$ cat config.mk
export PLATFORM = ihp-sg13g2
export DESIGN_NAME = universal_shift_register
export DESIGN_NICKNAME = d
export VERILOG_FILES = /design/src/rtl/universal_shift_register.sv
export SDC_FILE = /design/constraint.sdc
export NUM_CORES = 1
export LEC_CHECK = 0
export BUFFER_PORTS_ARGS = -buffer_cell sg13g2_buf_2
export CAP_MARGIN = 20
export CELL_PAD_IN_SITES_DETAIL_PLACEMENT = 0
export CELL_PAD_IN_SITES_GLOBAL_PLACEMENT = 2
export CORE_ASPECT_RATIO = 1.5
export CORE_MARGIN = 22
export CORE_UTILIZATION = 35
export CTS_CLUSTER_SIZE = 6
export DETAILED_ROUTE_END_ITERATION = 6
export GPL_ROUTABILITY_DRIVEN = 1
export PLACE_DENSITY = 0.9
export SYNTH_ARGS = -nofsm -noshare
export SYNTH_HDL_FRONTEND = slang
export SYNTH_SLANG_ARGS = --single-unit
$ cat constraint.sdc
create_clock -name clk -period 1.41 [get_ports clk]
set_clock_uncertainty 0.05 [all_clocks]
set_input_delay 0.2115 -clock clk [delete_from_list [all_inputs] [get_ports clk]]
set_output_delay 0.2115 -clock clk [all_outputs]
set_load 0.05 [all_outputs]
$ cat src/rtl/universal_shift_register.sv
// Multi-mode shift/rotate register with parallel load and a start/busy/done handshake.
// Each operation performs a programmable number of single-bit steps, one per clock.
module universal_shift_register #(
    parameter int unsigned WIDTH = 8,
    parameter int unsigned CNT_W = 4
) (
    input  logic             clk,
    input  logic             rst_n,
    input  logic             load,
    input  logic [WIDTH-1:0] d,
    input  logic             start,
    input  logic [2:0]       mode,
    input  logic [CNT_W-1:0] amount,
    input  logic             ser_in,
    output logic [WIDTH-1:0] q,
    output logic             ser_out,
    output logic             busy,
    output logic             done
);

    typedef enum logic [1:0] {StIdle, StShift, StDone} state_e;

    state_e           state_q;
    logic [CNT_W-1:0] cnt_q;
    logic [2:0]       mode_q;

    logic [WIDTH-1:0] step_q;
    logic             step_so;

    // Result of one step in the latched mode; reserved mode holds both q and ser_out.
    always_comb begin
        step_q  = q;
        step_so = ser_out;
        case (mode_q)
            3'd0: begin
                step_q  = {q[WIDTH-2:0], 1'b0};
                step_so = q[WIDTH-1];
            end
            3'd1: begin
                step_q  = {1'b0, q[WIDTH-1:1]};
                step_so = q[0];
            end
            3'd2: begin
                step_q  = {q[WIDTH-1], q[WIDTH-1:1]};
                step_so = q[0];
            end
            3'd3: begin
                step_q  = {q[WIDTH-2:0], q[WIDTH-1]};
                step_so = q[WIDTH-1];
            end
            3'd4: begin
                step_q  = {q[0], q[WIDTH-1:1]};
                step_so = q[0];
            end
            3'd5: begin
                step_q  = {q[WIDTH-2:0], ser_in};
                step_so = q[WIDTH-1];
            end
            3'd6: begin
                step_q  = {ser_in, q[WIDTH-1:1]};
                step_so = q[0];
            end
            default: begin
                step_q  = q;
                step_so = ser_out;
            end
        endcase
    end

    always_ff @(posedge clk or negedge rst_n) begin
        if (!rst_n) begin
            state_q <= StIdle;
            cnt_q   <= '0;
            mode_q  <= '0;
            q       <= '0;
            ser_out <= 1'b0;
            busy    <= 1'b0;
            done    <= 1'b0;
        end else begin
            done <= 1'b0;
            case (state_q)
                StIdle: begin
                    if (load) begin
                        q <= d;
                    end else if (start) begin
                        if (amount == '0) begin
                            done    <= 1'b1;
                            state_q <= StDone;
                        end else begin
                            mode_q  <= mode;
                            cnt_q   <= amount;
                            busy    <= 1'b1;
                            state_q <= StShift;
                        end
                    end
                end
                StShift: begin
                    q       <= step_q;
                    ser_out <= step_so;
                    cnt_q   <= cnt_q - CNT_W'(1);
                    // Last step: drop busy and raise done on the same edge.
                    if (cnt_q == CNT_W'(1)) begin
                        busy    <= 1'b0;
                        done    <= 1'b1;
                        state_q <= StDone;
                    end
                end
                StDone: begin
                    state_q <= StIdle;
                end
                default: begin
                    state_q <= StIdle;
                end
            endcase
        end
    end

endmodule

==> Flow_metrics.wiki, run 1 <==
{| class="wikitable"
! Metric !! Value
|-
| Min-delay src || mode[1]
|-
| Post-placement cell area || 2508 sq um
|-
| Fraction of the cycle the final worst path needs || between 80% and 90%
|-
| Worst slew margin || between 80 and 90%
|-
| Routed via count || 1097
|-
| Mapped Nets || about 150
|-
| Number of antenna violations at the first check in global routing || 0
|-
| Kind of critical path || flip-flop to flip-flop
|-
| Growth of design area from synthesis to finish || 15.80%
|-
| GPL Wtd Cong || 0.5269
|-
| FF-to-FF End || q[1]$_DFFE_PN0P_
|-
| Largest vdd supply drop || 5.279 mV
|-
| Unrepaired setup endpoints after global routing || false
|-
| Post-CTS clock slew at the launch and capture registers of the worst setup and hold paths || around 0.040 ns
|-
| Post-Route WL || 4949 um
|-
| Class of the tightest hold or removal check || primary input to flip-flop
|-
| Crit path capture type || flip-flop
|-
| Fin worst setup slack || 0.2694 ns
|-
| Nets || 196
|-
| Iteration count of the initial detailed-routing pass || 4
|-
| Final Instance Area || between 2000 and 3000 sq um
|-
| Hold path cells || 3
|-
| Post-route total power || a little under 3 mW
|-
| Via count of the first global-routing pass || 1093
|-
| Post-CTS setup repair buffer count || 0
|-
| Post-cts repair resize count || 0
|-
| TritonCTS clock tree || done
|-
| Clock insertion delay at the later pin of the skew report || 0.19 ns
|-
| Routed length per instance || 28.44 um
|-
| Hold buffer count at cts || 0
|-
| Total number of tap cells || 0
|-
| Hold slack final || 0.1421 ns
|-
| Clock buffer count from CTS || 5
|-
| Root Driver || sg13g2_buf_4
|-
| CTS H-tree lvls || 2
|-
| Initial core utilization || 36.39%
|-
| Post-synthesis cell area || 2228 sq um
|-
| Most common cell after layout, fill and taps aside || sg13g2_buf_2
|-
| Count of routing violations after the opening detailed-route iteration || between 70 and 80
|-
| Ports || 31
|-
| Maximum count of clock buffers along a single path || 2
|-
| Global-route wire length before repair || roughly 7500 um
|-
| Horizontal die dimension || between 100 and 150 um
|-
| Worst Hold Endpoint || mode_q[1]$_DFFE_PN0P_
|-
| Critical path startpoint || mode_q[1]$_DFFE_PN0P_
|-
| Arrival time at the worst endpoint || 1.17 ns
|-
| Pin count of the biggest net entering global routing || 9
|-
| Largest driver fanout on the critical path || 6
|-
| Port Buffers || 30
|-
| Final Max Slew Viols || 0
|-
| Number of DRC violations after detailed routing || 0
|-
| Overall routing resource usage || 4.526%
|-
| Worst setup slack after placement || 0.2337 ns
|-
| Main flop type after synthesis || sg13g2_dfrbpq_1
|-
| Worst setup slack for register-to-register paths || 0.27 ns
|-
| Distinct cell type count after synthesis || 29
|-
| Synthesized area per cell || 16.63 sq um
|-
| Number of core rows || 25
|-
| Share of synthesized area occupied by flip-flops and latches || 43.98%
|-
| GR Overflow Total || 0
|-
| Final HPWL DP || 4006 um
|-
| Worst Reg-to-Reg Cells || 4
|-
| Power per Cell Area || 1122 nW/um^2
|-
| Core area || 6124 sq um
|-
| Instance count of the mapped netlist || 134
|-
| Fin Setup TNS || 0 ns
|-
| Number of hold-slack violations in the final timing report || 0
|-
| Number of max-fanout violations in the final report || 0
|-
| Commonest cells after routing, fill and taps aside || 30 x sg13g2_buf_2, 20 x sg13g2_dfrbpq_1, 15 x sg13g2_o21ai_1
|-
| Area of the die || 15470 sq um
|-
| Final Setup Violations || 0
|-
| Count of nets left with antenna violations after detail routing || 0
|-
| Clk sink count || 20
|-
| Final antenna diode count || 0
|-
| DR vias/cell || 6.305
|-
| Worst Tran Pin Value || 0.3252 ns
|-
| Reg-to-Reg Start || mode_q[1]$_DFFE_PN0P_
|-
| Chip height || 141.7 um
|-
| Yosys warning count || 1
|-
| Number of register bits inferred by synthesis || 20
|-
| Required @ worst endpoint || 1.44 ns
|-
| Fraction of final layout cells with drive strength greater than 1 || 24.14%
|-
| # Max-Cap Violations || 0
|-
| Run status || finished clean
|-
| Lkg Pwr || around 230 nW
|-
| Final period demand of the worst path || 1.141 ns
|-
| Kind of start point of the critical path || flip-flop
|-
| Highest attainable clock frequency || 876.7 MHz
|}
## sequential cells by signal (all words and copies together), names as in the netlist
register,count
ser_out,1
q,8
busy,1
mode_q,3
done,1
state_q,2
cnt_q,4
## Yosys cell counts, types with 3 or more instances
master / n / area share, %
sg13g2_buf_2: 3 / 1.2
sg13g2_nor3_1: 4 / 1.6
sg13g2_nand2b_1: 8 / 3.3
sg13g2_o21ai_1: 15 / 6.1
sg13g2_a21oi_1: 5 / 2.0
sg13g2_nand4_1: 6 / 2.9
sg13g2_mux2_1: 12 / 9.8
sg13g2_nor2_1: 6 / 2.0
sg13g2_a221oi_1: 5 / 3.3
sg13g2_a22oi_1: 4 / 1.9
sg13g2_a21o_1: 7 / 4.0
sg13g2_inv_1: 14 / 3.4
sg13g2_dfrbpq_1: 20 / 44
sg13g2_nor2b_1: 6 / 2.4
## worst max-delay path by stage
stage	end	slack, ns	cells after the start
after global routing	q[6]$_DFFE_PN0P_	0.18	5
after global placement	q[2]$_DFFE_PN0P_	0.24	6
after CTS	q[6]$_DFFE_PN0P_	0.27	5
after floorplan	mode_q[0]$_DFFE_PN0P_	0.36	4
final	q[1]$_DFFE_PN0P_	0.27	4
after detailed placement	q[2]$_DFFE_PN0P_	0.23	6
## critical path, stage by stage, from the launching register on
cell             delay [ns]
sg13g2_dfrbpq_1        0.23
sg13g2_nor2_2          0.10
sg13g2_xor2_1          0.30
sg13g2_mux2_1          0.23
sg13g2_a21o_1          0.12
## logic make-up (layout without fill, tap and decap cells)
family / Yosys count / after routing / share of synthesized area, %
and+or+nand+nor: 43 / 43 / 20.28
DFF: 20 / 20 / 43.98
AOI/OAI and AO/OA: 36 / 36 / 17.34
xor gates and xnor gates: 3 / 3 / 1.955
buffers and inverters: 20 / 60 / 6.678
muxes: 12 / 12 / 9.773
## final cells by class
class,instances,area (sq um)
repair buffers,41,352.0
fillers,396,3544
clock buffers,5,72.58
inverters,14,76.20
flip-flops and latches,20,979.8
multi-input cells,94,1100
## per-stage QoR
step | instances | util (%)
final | 174 | 42.13
after global routing | 174 | 42.13
after CTS | 174 | 42.13
after detailed placement | 169 | 40.95
after global placement | 169 | 40.95
after floorplan | 134 | -
## metal layers
layer	vias up	track usage, %	routed length, um
Metal4	0	0.03198	106
Metal3	23	6.330	2089
Metal2	497	12.70	2754
Metal1	577	-	-
Metal5	-	0	0
## where the power goes
group	total, mW	switching, mW	internal, mW
combinational	1.32	0.716	0.601
sequential	1.32	0.191	1.13
clock	0.254	0.123	0.130
total	2.89	1.03	1.86
(Power assumes the default switching activity.)
==> inputs of run 2 (changes only) <==
Clock period 1.41 ns to 1.2 ns, I/O delays scaled along.
==> run 2 against run 1 <==
Largest cell class unchanged. Setup slack lost 0.19 ns. Final area is the same. Highest routed layer unchanged. Flip-flop and latch count is the same. Core utilization is the same.
==> Flow_metrics.wiki, run 2 (synthesis gave the netlist of run 1 again) <==
{| class="wikitable"
! Metric !! Value
|-
| Worst setup slack for register-to-register paths || 0.08 ns (-0.19 ns)
|-
| TritonCTS clock tree || done
|-
| Final Setup Violations || 0 (unchanged)
|-
| Metal2 Routed Length || 2721 um (-1.2%)
|-
| Port Buffers || 30 (unchanged)
|-
| Clk sink count || 20 (unchanged)
|-
| Post-CTS clock slew at the launch and capture registers of the worst setup and hold paths || 0.04 ns (about the same)
|-
| Number of antenna violations at the first check in global routing || 0 (unchanged)
|-
| Final HPWL DP || 3988 um (-0.44%)
|-
| Routed via count || 1127 (+2.7%)
|-
| Chip height || 141.7 um (unchanged)
|-
| Arrival time at the worst endpoint || 1.15 ns (-0.02 ns)
|-
| Fin Setup TNS || 0 ns (unchanged)
|-
| Maximum count of clock buffers along a single path || 2 (unchanged)
|-
| Number of DRC violations after detailed routing || 0 (unchanged)
|-
| Post-cts repair resize count || 0 (unchanged)
|-
| Highest attainable clock frequency || 894.7 MHz (+2.1%)
|-
| Post-CTS setup repair buffer count || 0 (unchanged)
|-
| Initial core utilization || 36.39% (unchanged)
|-
| Kind of start point of the critical path || flip-flop
|-
| Worst Tran Pin Value || 0.3087 ns (-0.01649 ns)
|-
| Flip-flop and latch area || 979.8 sq um (unchanged)
|-
| Number of filler instances in the final layout || 391 (-1.3%)
|-
| Fraction of final layout cells with drive strength greater than 1 || 24.14% (unchanged)
|-
| Area of combinational cells with multiple inputs || 1100 sq um (unchanged)
|-
| Final period demand of the worst path || 1.118 ns (-0.02298 ns)
|-
| Root Driver || sg13g2_buf_4
|-
| Ports || 31 (unchanged)
|-
| Biggest registers after layout || q (8), cnt_q (4), mode_q (3)
|-
| Routed length per instance || 28.82 um (+1.3%)
|-
| Growth of design area from synthesis to finish || 15.80% (unchanged)
|-
| DR vias/cell || 6.477 (+2.7%)
|-
| Flip-flop count of the largest register after layout || 8 (unchanged)
|-
| Number of core rows || 25 (unchanged)
|-
| GPL Wtd Cong || 0.5252 (-0.32%)
|-
| Final antenna diode count || 0 (unchanged)
|-
| Unrepaired setup endpoints after global routing || false
|-
| Count of routing violations after the opening detailed-route iteration || 53 (-31%)
|-
| Total number of tap cells || 0 (unchanged)
|-
| Hold slack final || 0.1122 ns (-0.02987 ns)
|-
| Core area || 6124 sq um (unchanged)
|-
| Lkg Pwr || 231.3 nW (+0.17%)
|-
| Worst slew margin || 87.69% (+0.66 points)
|-
| CTS H-tree lvls || 2 (unchanged)
|-
| Run status || finished clean
|-
| Via count of the first global-routing pass || 1132 (+3.6%)
|-
| Fraction of the cycle the final worst path needs || 93.14% (+12 points)
|-
| Clock buffer count from CTS || 5 (unchanged)
|-
| Required @ worst endpoint || 1.23 ns (-0.21 ns)
|-
| # Max-Cap Violations || 0 (unchanged)
|-
| Clock insertion delay at the later pin of the skew report || 0.19 ns (about the same)
|-
| Post-Route WL || 5014 um (+1.3%)
|-
| Kind of critical path || flip-flop to flip-flop
|-
| Pin count of the biggest net entering global routing || 9 (unchanged)
|-
| Horizontal die dimension || 109.1 um (unchanged)
|-
| Nets || 196 (unchanged)
|-
| Count of nets left with antenna violations after detail routing || 0 (unchanged)
|-
| Iteration count of the initial detailed-routing pass || 4 (unchanged)
|-
| Largest vdd supply drop || 9.050 mV (+71%)
|-
| Power per Cell Area || 1324 nW/um^2 (+18%)
|-
| Number of max-fanout violations in the final report || 0 (unchanged)
|-
| Commonest cells after routing, fill and taps aside || 30 x sg13g2_buf_2, 20 x sg13g2_dfrbpq_1, 15 x sg13g2_o21ai_1
|-
| Number of hold-slack violations in the final timing report || 0 (unchanged)
|-
| Total length of routed Metal4 wires || 93 um (-12%)
|-
| Global-route wire length before repair || 7574 um (+0.66%)
|-
| Most common cell after layout, fill and taps aside || sg13g2_buf_2
|-
| Amount of wire on Metal3 after detailed routing || 2200 um (+5.3%)
|-
| Largest driver fanout on the critical path || 6 (unchanged)
|-
| Crit path capture type || flip-flop
|-
| Hold buffer count at cts || 0 (unchanged)
|-
| Post-route total power || 3.417 mW (+18%)
|-
| GR Overflow Total || 0 (unchanged)
|-
| Overall routing resource usage || 4.640% (+0.11 points)
|-
| Register ranked first by flip-flop count || q
|-
| Final Max Slew Viols || 0 (unchanged)
|-
| Class of the tightest hold or removal check || primary input to flip-flop
|-
| Area of the die || 15470 sq um (unchanged)
|}
[run 2: cell counts in the layout (fill, tap and decap cells not counted)]
Identical to the previous run, type by type.
[run 2: area by class of cell]
type,count,share of cell area (%)
sequential,20,37.97
multi-input combinational,94,42.62
clock buffer,5,2.813
inverter,14,2.954
timing repair buffer,41,13.64
[run 2: per-stage QoR]
stage	std cells	util (%)	instance area (sq um)	worst slack, ns
floorplan	134	-	2228	0.1841
global placement	169	40.95	2508	0.08532
detailed placement	169	40.95	2508	0.05279
CTS	174	42.13	2580	0.08177
global route	174	42.13	2580	0.01908
finish	174	42.13	2580	0.08236
[run 2: path summary, 6_finish.rpt]
check | endpoint | cells past startpoint | start
worst max-delay path | q[1]$_DFFE_PN0P_ | 4 | mode_q[2]$_DFFE_PN0P_
worst min-delay path | mode_q[1]$_DFFE_PN0P_ | 3 | mode[1]
worst max register to register | q[1]$_DFFE_PN0P_ | 4 | mode_q[2]$_DFFE_PN0P_
worst min register to register | ser_out$_DFFE_PN0P_ | 2 | ser_out$_DFFE_PN0P_
max in group asynchronous | q[3]$_DFFE_PN0P_ | 2 | rst_n
min in group asynchronous | busy$_DFFE_PN0P_ | 1 | rst_n
[run 2: critical path, stage by stage (launching register included)]
cell and delay [ns]:
sg13g2_dfrbpq_1 0.23, sg13g2_nor2_2 0.09, sg13g2_xor2_1 0.29, sg13g2_mux2_1 0.23, sg13g2_a21o_1 0.12
[run 2: where the power goes]
part | switching (mW) | internal, mW
clock | 0.151 | 0.153
combinational | 0.848 | 0.711
sequential | 0.225 | 1.33
total | 1.22 | 2.19
[run 2: routing by layer]
layer | vias to the layer above | GRT usage [%] | part of all wire (%)
Metal1 | 578 | - | -
Metal2 | 526 | 12.09 | 54
Metal3 | 23 | 7.087 | 44
Metal4 | 0 | 0.1279 | 1.9
Metal5 | - | 0 | 0
==> inputs of run 3 (changes only) <==
Settings changed: BUFFER_PORTS_ARGS -buffer_cell sg13g2_buf_2 to default, CORE_UTILIZATION 35 to 37, DONT_BUFFER_PORTS from default to 1, PLACE_DENSITY 0.9 to 0.74.
==> run 3 against run 2 <==
Sequential share of layout area is 3.3 points higher. Critical path depth up 1. Worst hold slack worse by 0.077 ns. Register-to-register slack better by 0.02 ns. Final area decreased by 7.9%. First-iteration DRC count shrank 19%. Final cell count is 12% lower. Core utilization decreased by 0.50 points. Sequential power is essentially flat. Combinational power down 8%. Global-route usage about the same. Die area shrank 3.5%. Largest cell class unchanged.
==> Flow_metrics.wiki, run 3 (synthesis gave the netlist of run 1 again) <==
{| class="wikitable"
! Metric !! Value
|-
| Run status || finished clean
|-
| Number of max-fanout violations in the final report || 0 (unchanged)
|-
| Worst Tran Pin Value || 0.3368 ns (+0.02808 ns)
|-
| Post-route total power || 3.318 mW (-2.9%)
|-
| Highest attainable clock frequency || 907.8 MHz (+1.5%)
|-
| Largest vdd supply drop || 6.015 mV (-34%)
|-
| Clk sink count || 20 (unchanged)
|-
| Maximum count of clock buffers along a single path || 2 (unchanged)
|-
| Lkg Pwr || 216.2 nW (-6.5%)
|-
| Root Driver || sg13g2_buf_4
|-
| Fraction of final layout cells with drive strength greater than 1 || 8.497% (-16 points)
|-
| Final Setup Violations || 0 (unchanged)
|-
| Post-CTS clock slew at the launch and capture registers of the worst setup and hold paths || 0.04 ns (about the same)
|-
| Relative contribution of combinational cells to total power || 43.4% (-2.2 points)
|-
| Fraction of the cycle the final worst path needs || 91.80% (-1.3 points)
|-
| Port Buffers || 0 (-100%)
|-
| Flip-flop count of the largest register after layout || 8 (unchanged)
|-
| CP Cell Sequence || buf_1 > mux2_1 > a221oi_1 > nor2b_1 > o21ai_1
|-
| Overall routing resource usage || 4.602% (-0.038 points)
|-
| Required @ worst endpoint || 1.22 ns (about the same)
|-
| Critical path's slowest cell || sg13g2_dfrbpq_1
|-
| Nets || 175 (-11%)
|-
| # Max-Cap Violations || 0 (unchanged)
|-
| Worst slew margin || 86.57% (-1.1 points)
|-
| Class of the tightest hold or removal check || primary input to async pin
|-
| Number of hold-slack violations in the final timing report || 0 (unchanged)
|-
| Post-CTS setup repair buffer count || 0 (unchanged)
|-
| Clock insertion delay at the later pin of the skew report || 0.19 ns (about the same)
|-
| Hold buffer count at cts || 0 (unchanged)
|-
| TritonCTS clock tree || done
|-
| Count of nets left with antenna violations after detail routing || 0 (unchanged)
|-
| Post-Route WL || 4600 um (-8.3%)
|-
| Final period demand of the worst path || 1.102 ns (-0.01604 ns)
|-
| Total number of tap cells || 0 (unchanged)
|-
| DR vias/cell || 6.706 (+3.5%)
|-
| Chip height || 139.0 um (-1.9%)
|-
| Iteration count of the initial detailed-routing pass || 4 (unchanged)
|-
| Count of routing violations after the opening detailed-route iteration || 43 (-19%)
|-
| Power per Cell Area || 1397 nW/um^2 (+5.5%)
|-
| Worst setup slack after placement || 0.1231 ns (+0.07026 ns)
|-
| Final antenna diode count || 0 (unchanged)
|-
| Fin worst setup slack || 0.09839 ns (+0.01604 ns)
|-
| Horizontal die dimension || 107.4 um (-1.6%)
|-
| Clock buffer count from CTS || 5 (unchanged)
|-
| Growth of design area from synthesis to finish || 6.596%
|-
| Critical path's largest stage delay || 0.22 ns (-0.07 ns)
|-
| Initial core utilization || 39.06% (+2.7 points)
|-
| Unrepaired setup endpoints after global routing || false
|-
| Final HPWL DP || 3651 um (-8.4%)
|-
| Fraction of power consumed by the clock network || 9.0% (about the same)
|-
| GPL Wtd Cong || 0.4836 (-7.9%)
|-
| Sequential Power Share || 47.6% (+2.1 points)
|-
| Register ranked first by flip-flop count || q
|-
| Net switching share of the total power || 35.23% (-0.58 points)
|-
| Via count of the first global-routing pass || 974 (-14%)
|-
| GR Overflow Total || 0 (unchanged)
|-
| Ports || 31 (unchanged)
|-
| Commonest cells after routing, fill and taps aside || 20 x sg13g2_dfrbpq_1, 19 x sg13g2_buf_1, 15 x sg13g2_o21ai_1
|-
| Largest driver fanout on the critical path || 6 (unchanged)
|-
| Post-cts repair resize count || 0 (unchanged)
|-
| Fin Setup TNS || 0 ns (unchanged)
|-
| Crit path capture type || flip-flop
|-
| Number of DRC violations after detailed routing || 0 (unchanged)
|-
| Number of core rows || 24 (-4.0%)
|-
| Final Max Slew Viols || 0 (unchanged)
|-
| Kind of start point of the critical path || flip-flop
|-
| Routed via count || 1026 (-9.0%)
|-
| Kind of critical path || flip-flop to flip-flop
|-
| Switching power total || 1.169 mW (-4.5%)
|-
| CTS H-tree lvls || 2 (unchanged)
|-
| Core area || 5704 sq um (-6.8%)
|-
| Arrival time at the worst endpoint || 1.12 ns (-0.03 ns)
|-
| Pin count of the biggest net entering global routing || 21 (+12)
|-
| Design internal power || 2.149 mW (-2.0%)
|-
| Global-route wire length before repair || 7034 um (-7.1%)
|-
| Biggest registers after layout || q (8), cnt_q (4), mode_q (3)
|-
| Routed length per instance || 30.07 um (+4.3%)
|-
| Number of antenna violations at the first check in global routing || 0 (unchanged)
|-
| Area of the die || 14930 sq um (-3.5%)
|-
| Most common cell after layout, fill and taps aside || sg13g2_dfrbpq_1
|}
==> run 3: path summary, 6_finish.rpt <==
check	startpoint	end	slack [ns]	depth (start not counted)
worst max-delay path	mode_q[2]$_DFFE_PN0P_	q[0]$_DFFE_PN0P_	0.1	5
worst min-delay path	rst_n	busy$_DFFE_PN0P_	0.03	0
worst min register to register	cnt_q[0]$_DFFE_PN0P_	cnt_q[0]$_DFFE_PN0P_	0.30	1
max in group asynchronous	rst_n	ser_out$_DFFE_PN0P_	1.04	0
min in group clk	mode[1]	mode_q[1]$_DFFE_PN0P_	0.05	2
worst max register to register	mode_q[2]$_DFFE_PN0P_	q[0]$_DFFE_PN0P_	0.1	5
==> run 3: critical path, delay by kind of cell (launching register included) <==
kind | cells | cell delay (ns)
AO/OA/AOI/OAI | 2 | 0.21
buffers and inverters | 1 | 0.17
flip-flops | 1 | 0.22
multiplexers | 1 | 0.20
AND/OR/NAND/NOR | 1 | 0.14
==> run 3: layout make-up <==
| class | count | area, sq um |
|---|---|---|
| fillers | 364 | 3329 |
| multi-input cells | 94 | 1100 |
| flip-flops and latches | 20 | 979.8 |
| repair buffers | 20 | 147.0 |
| inverters | 14 | 76.20 |
| clock buffers | 5 | 72.58 |
==> run 3: through the flow <==
stage                     hold slack [ns]  cells  area [sq um]  utilization [%]
after floorplan                    0.2256    134          2228                -
after global placement             0.2402    148          2302            40.36
after detailed placement           0.2386    148          2302            40.36
after CTS                         0.03771    153          2375            41.63
after global routing              0.02844    153          2375            41.63
final                             0.03498    153          2375            41.63
==> run 3: layer usage <==
layer   GRT usage, %  vias to the layer above  wire length [um]
Metal2         12.51                      474              2696
Metal3         6.529                       20              1842
Metal5             0                        -                 0
Metal1             -                      532                 -
Metal4             0                        0                62
==> run 3: power groups by stage <==
stage	sequential, mW	combinational, mW	clock (mW)
finish	1.58	1.44	0.299
global route	1.62	1.57	0.327
CTS	1.58	1.44	0.308
detailed placement	1.59	1.44	0
global placement	1.58	1.42	0
floorplan	1.72	0.998	0
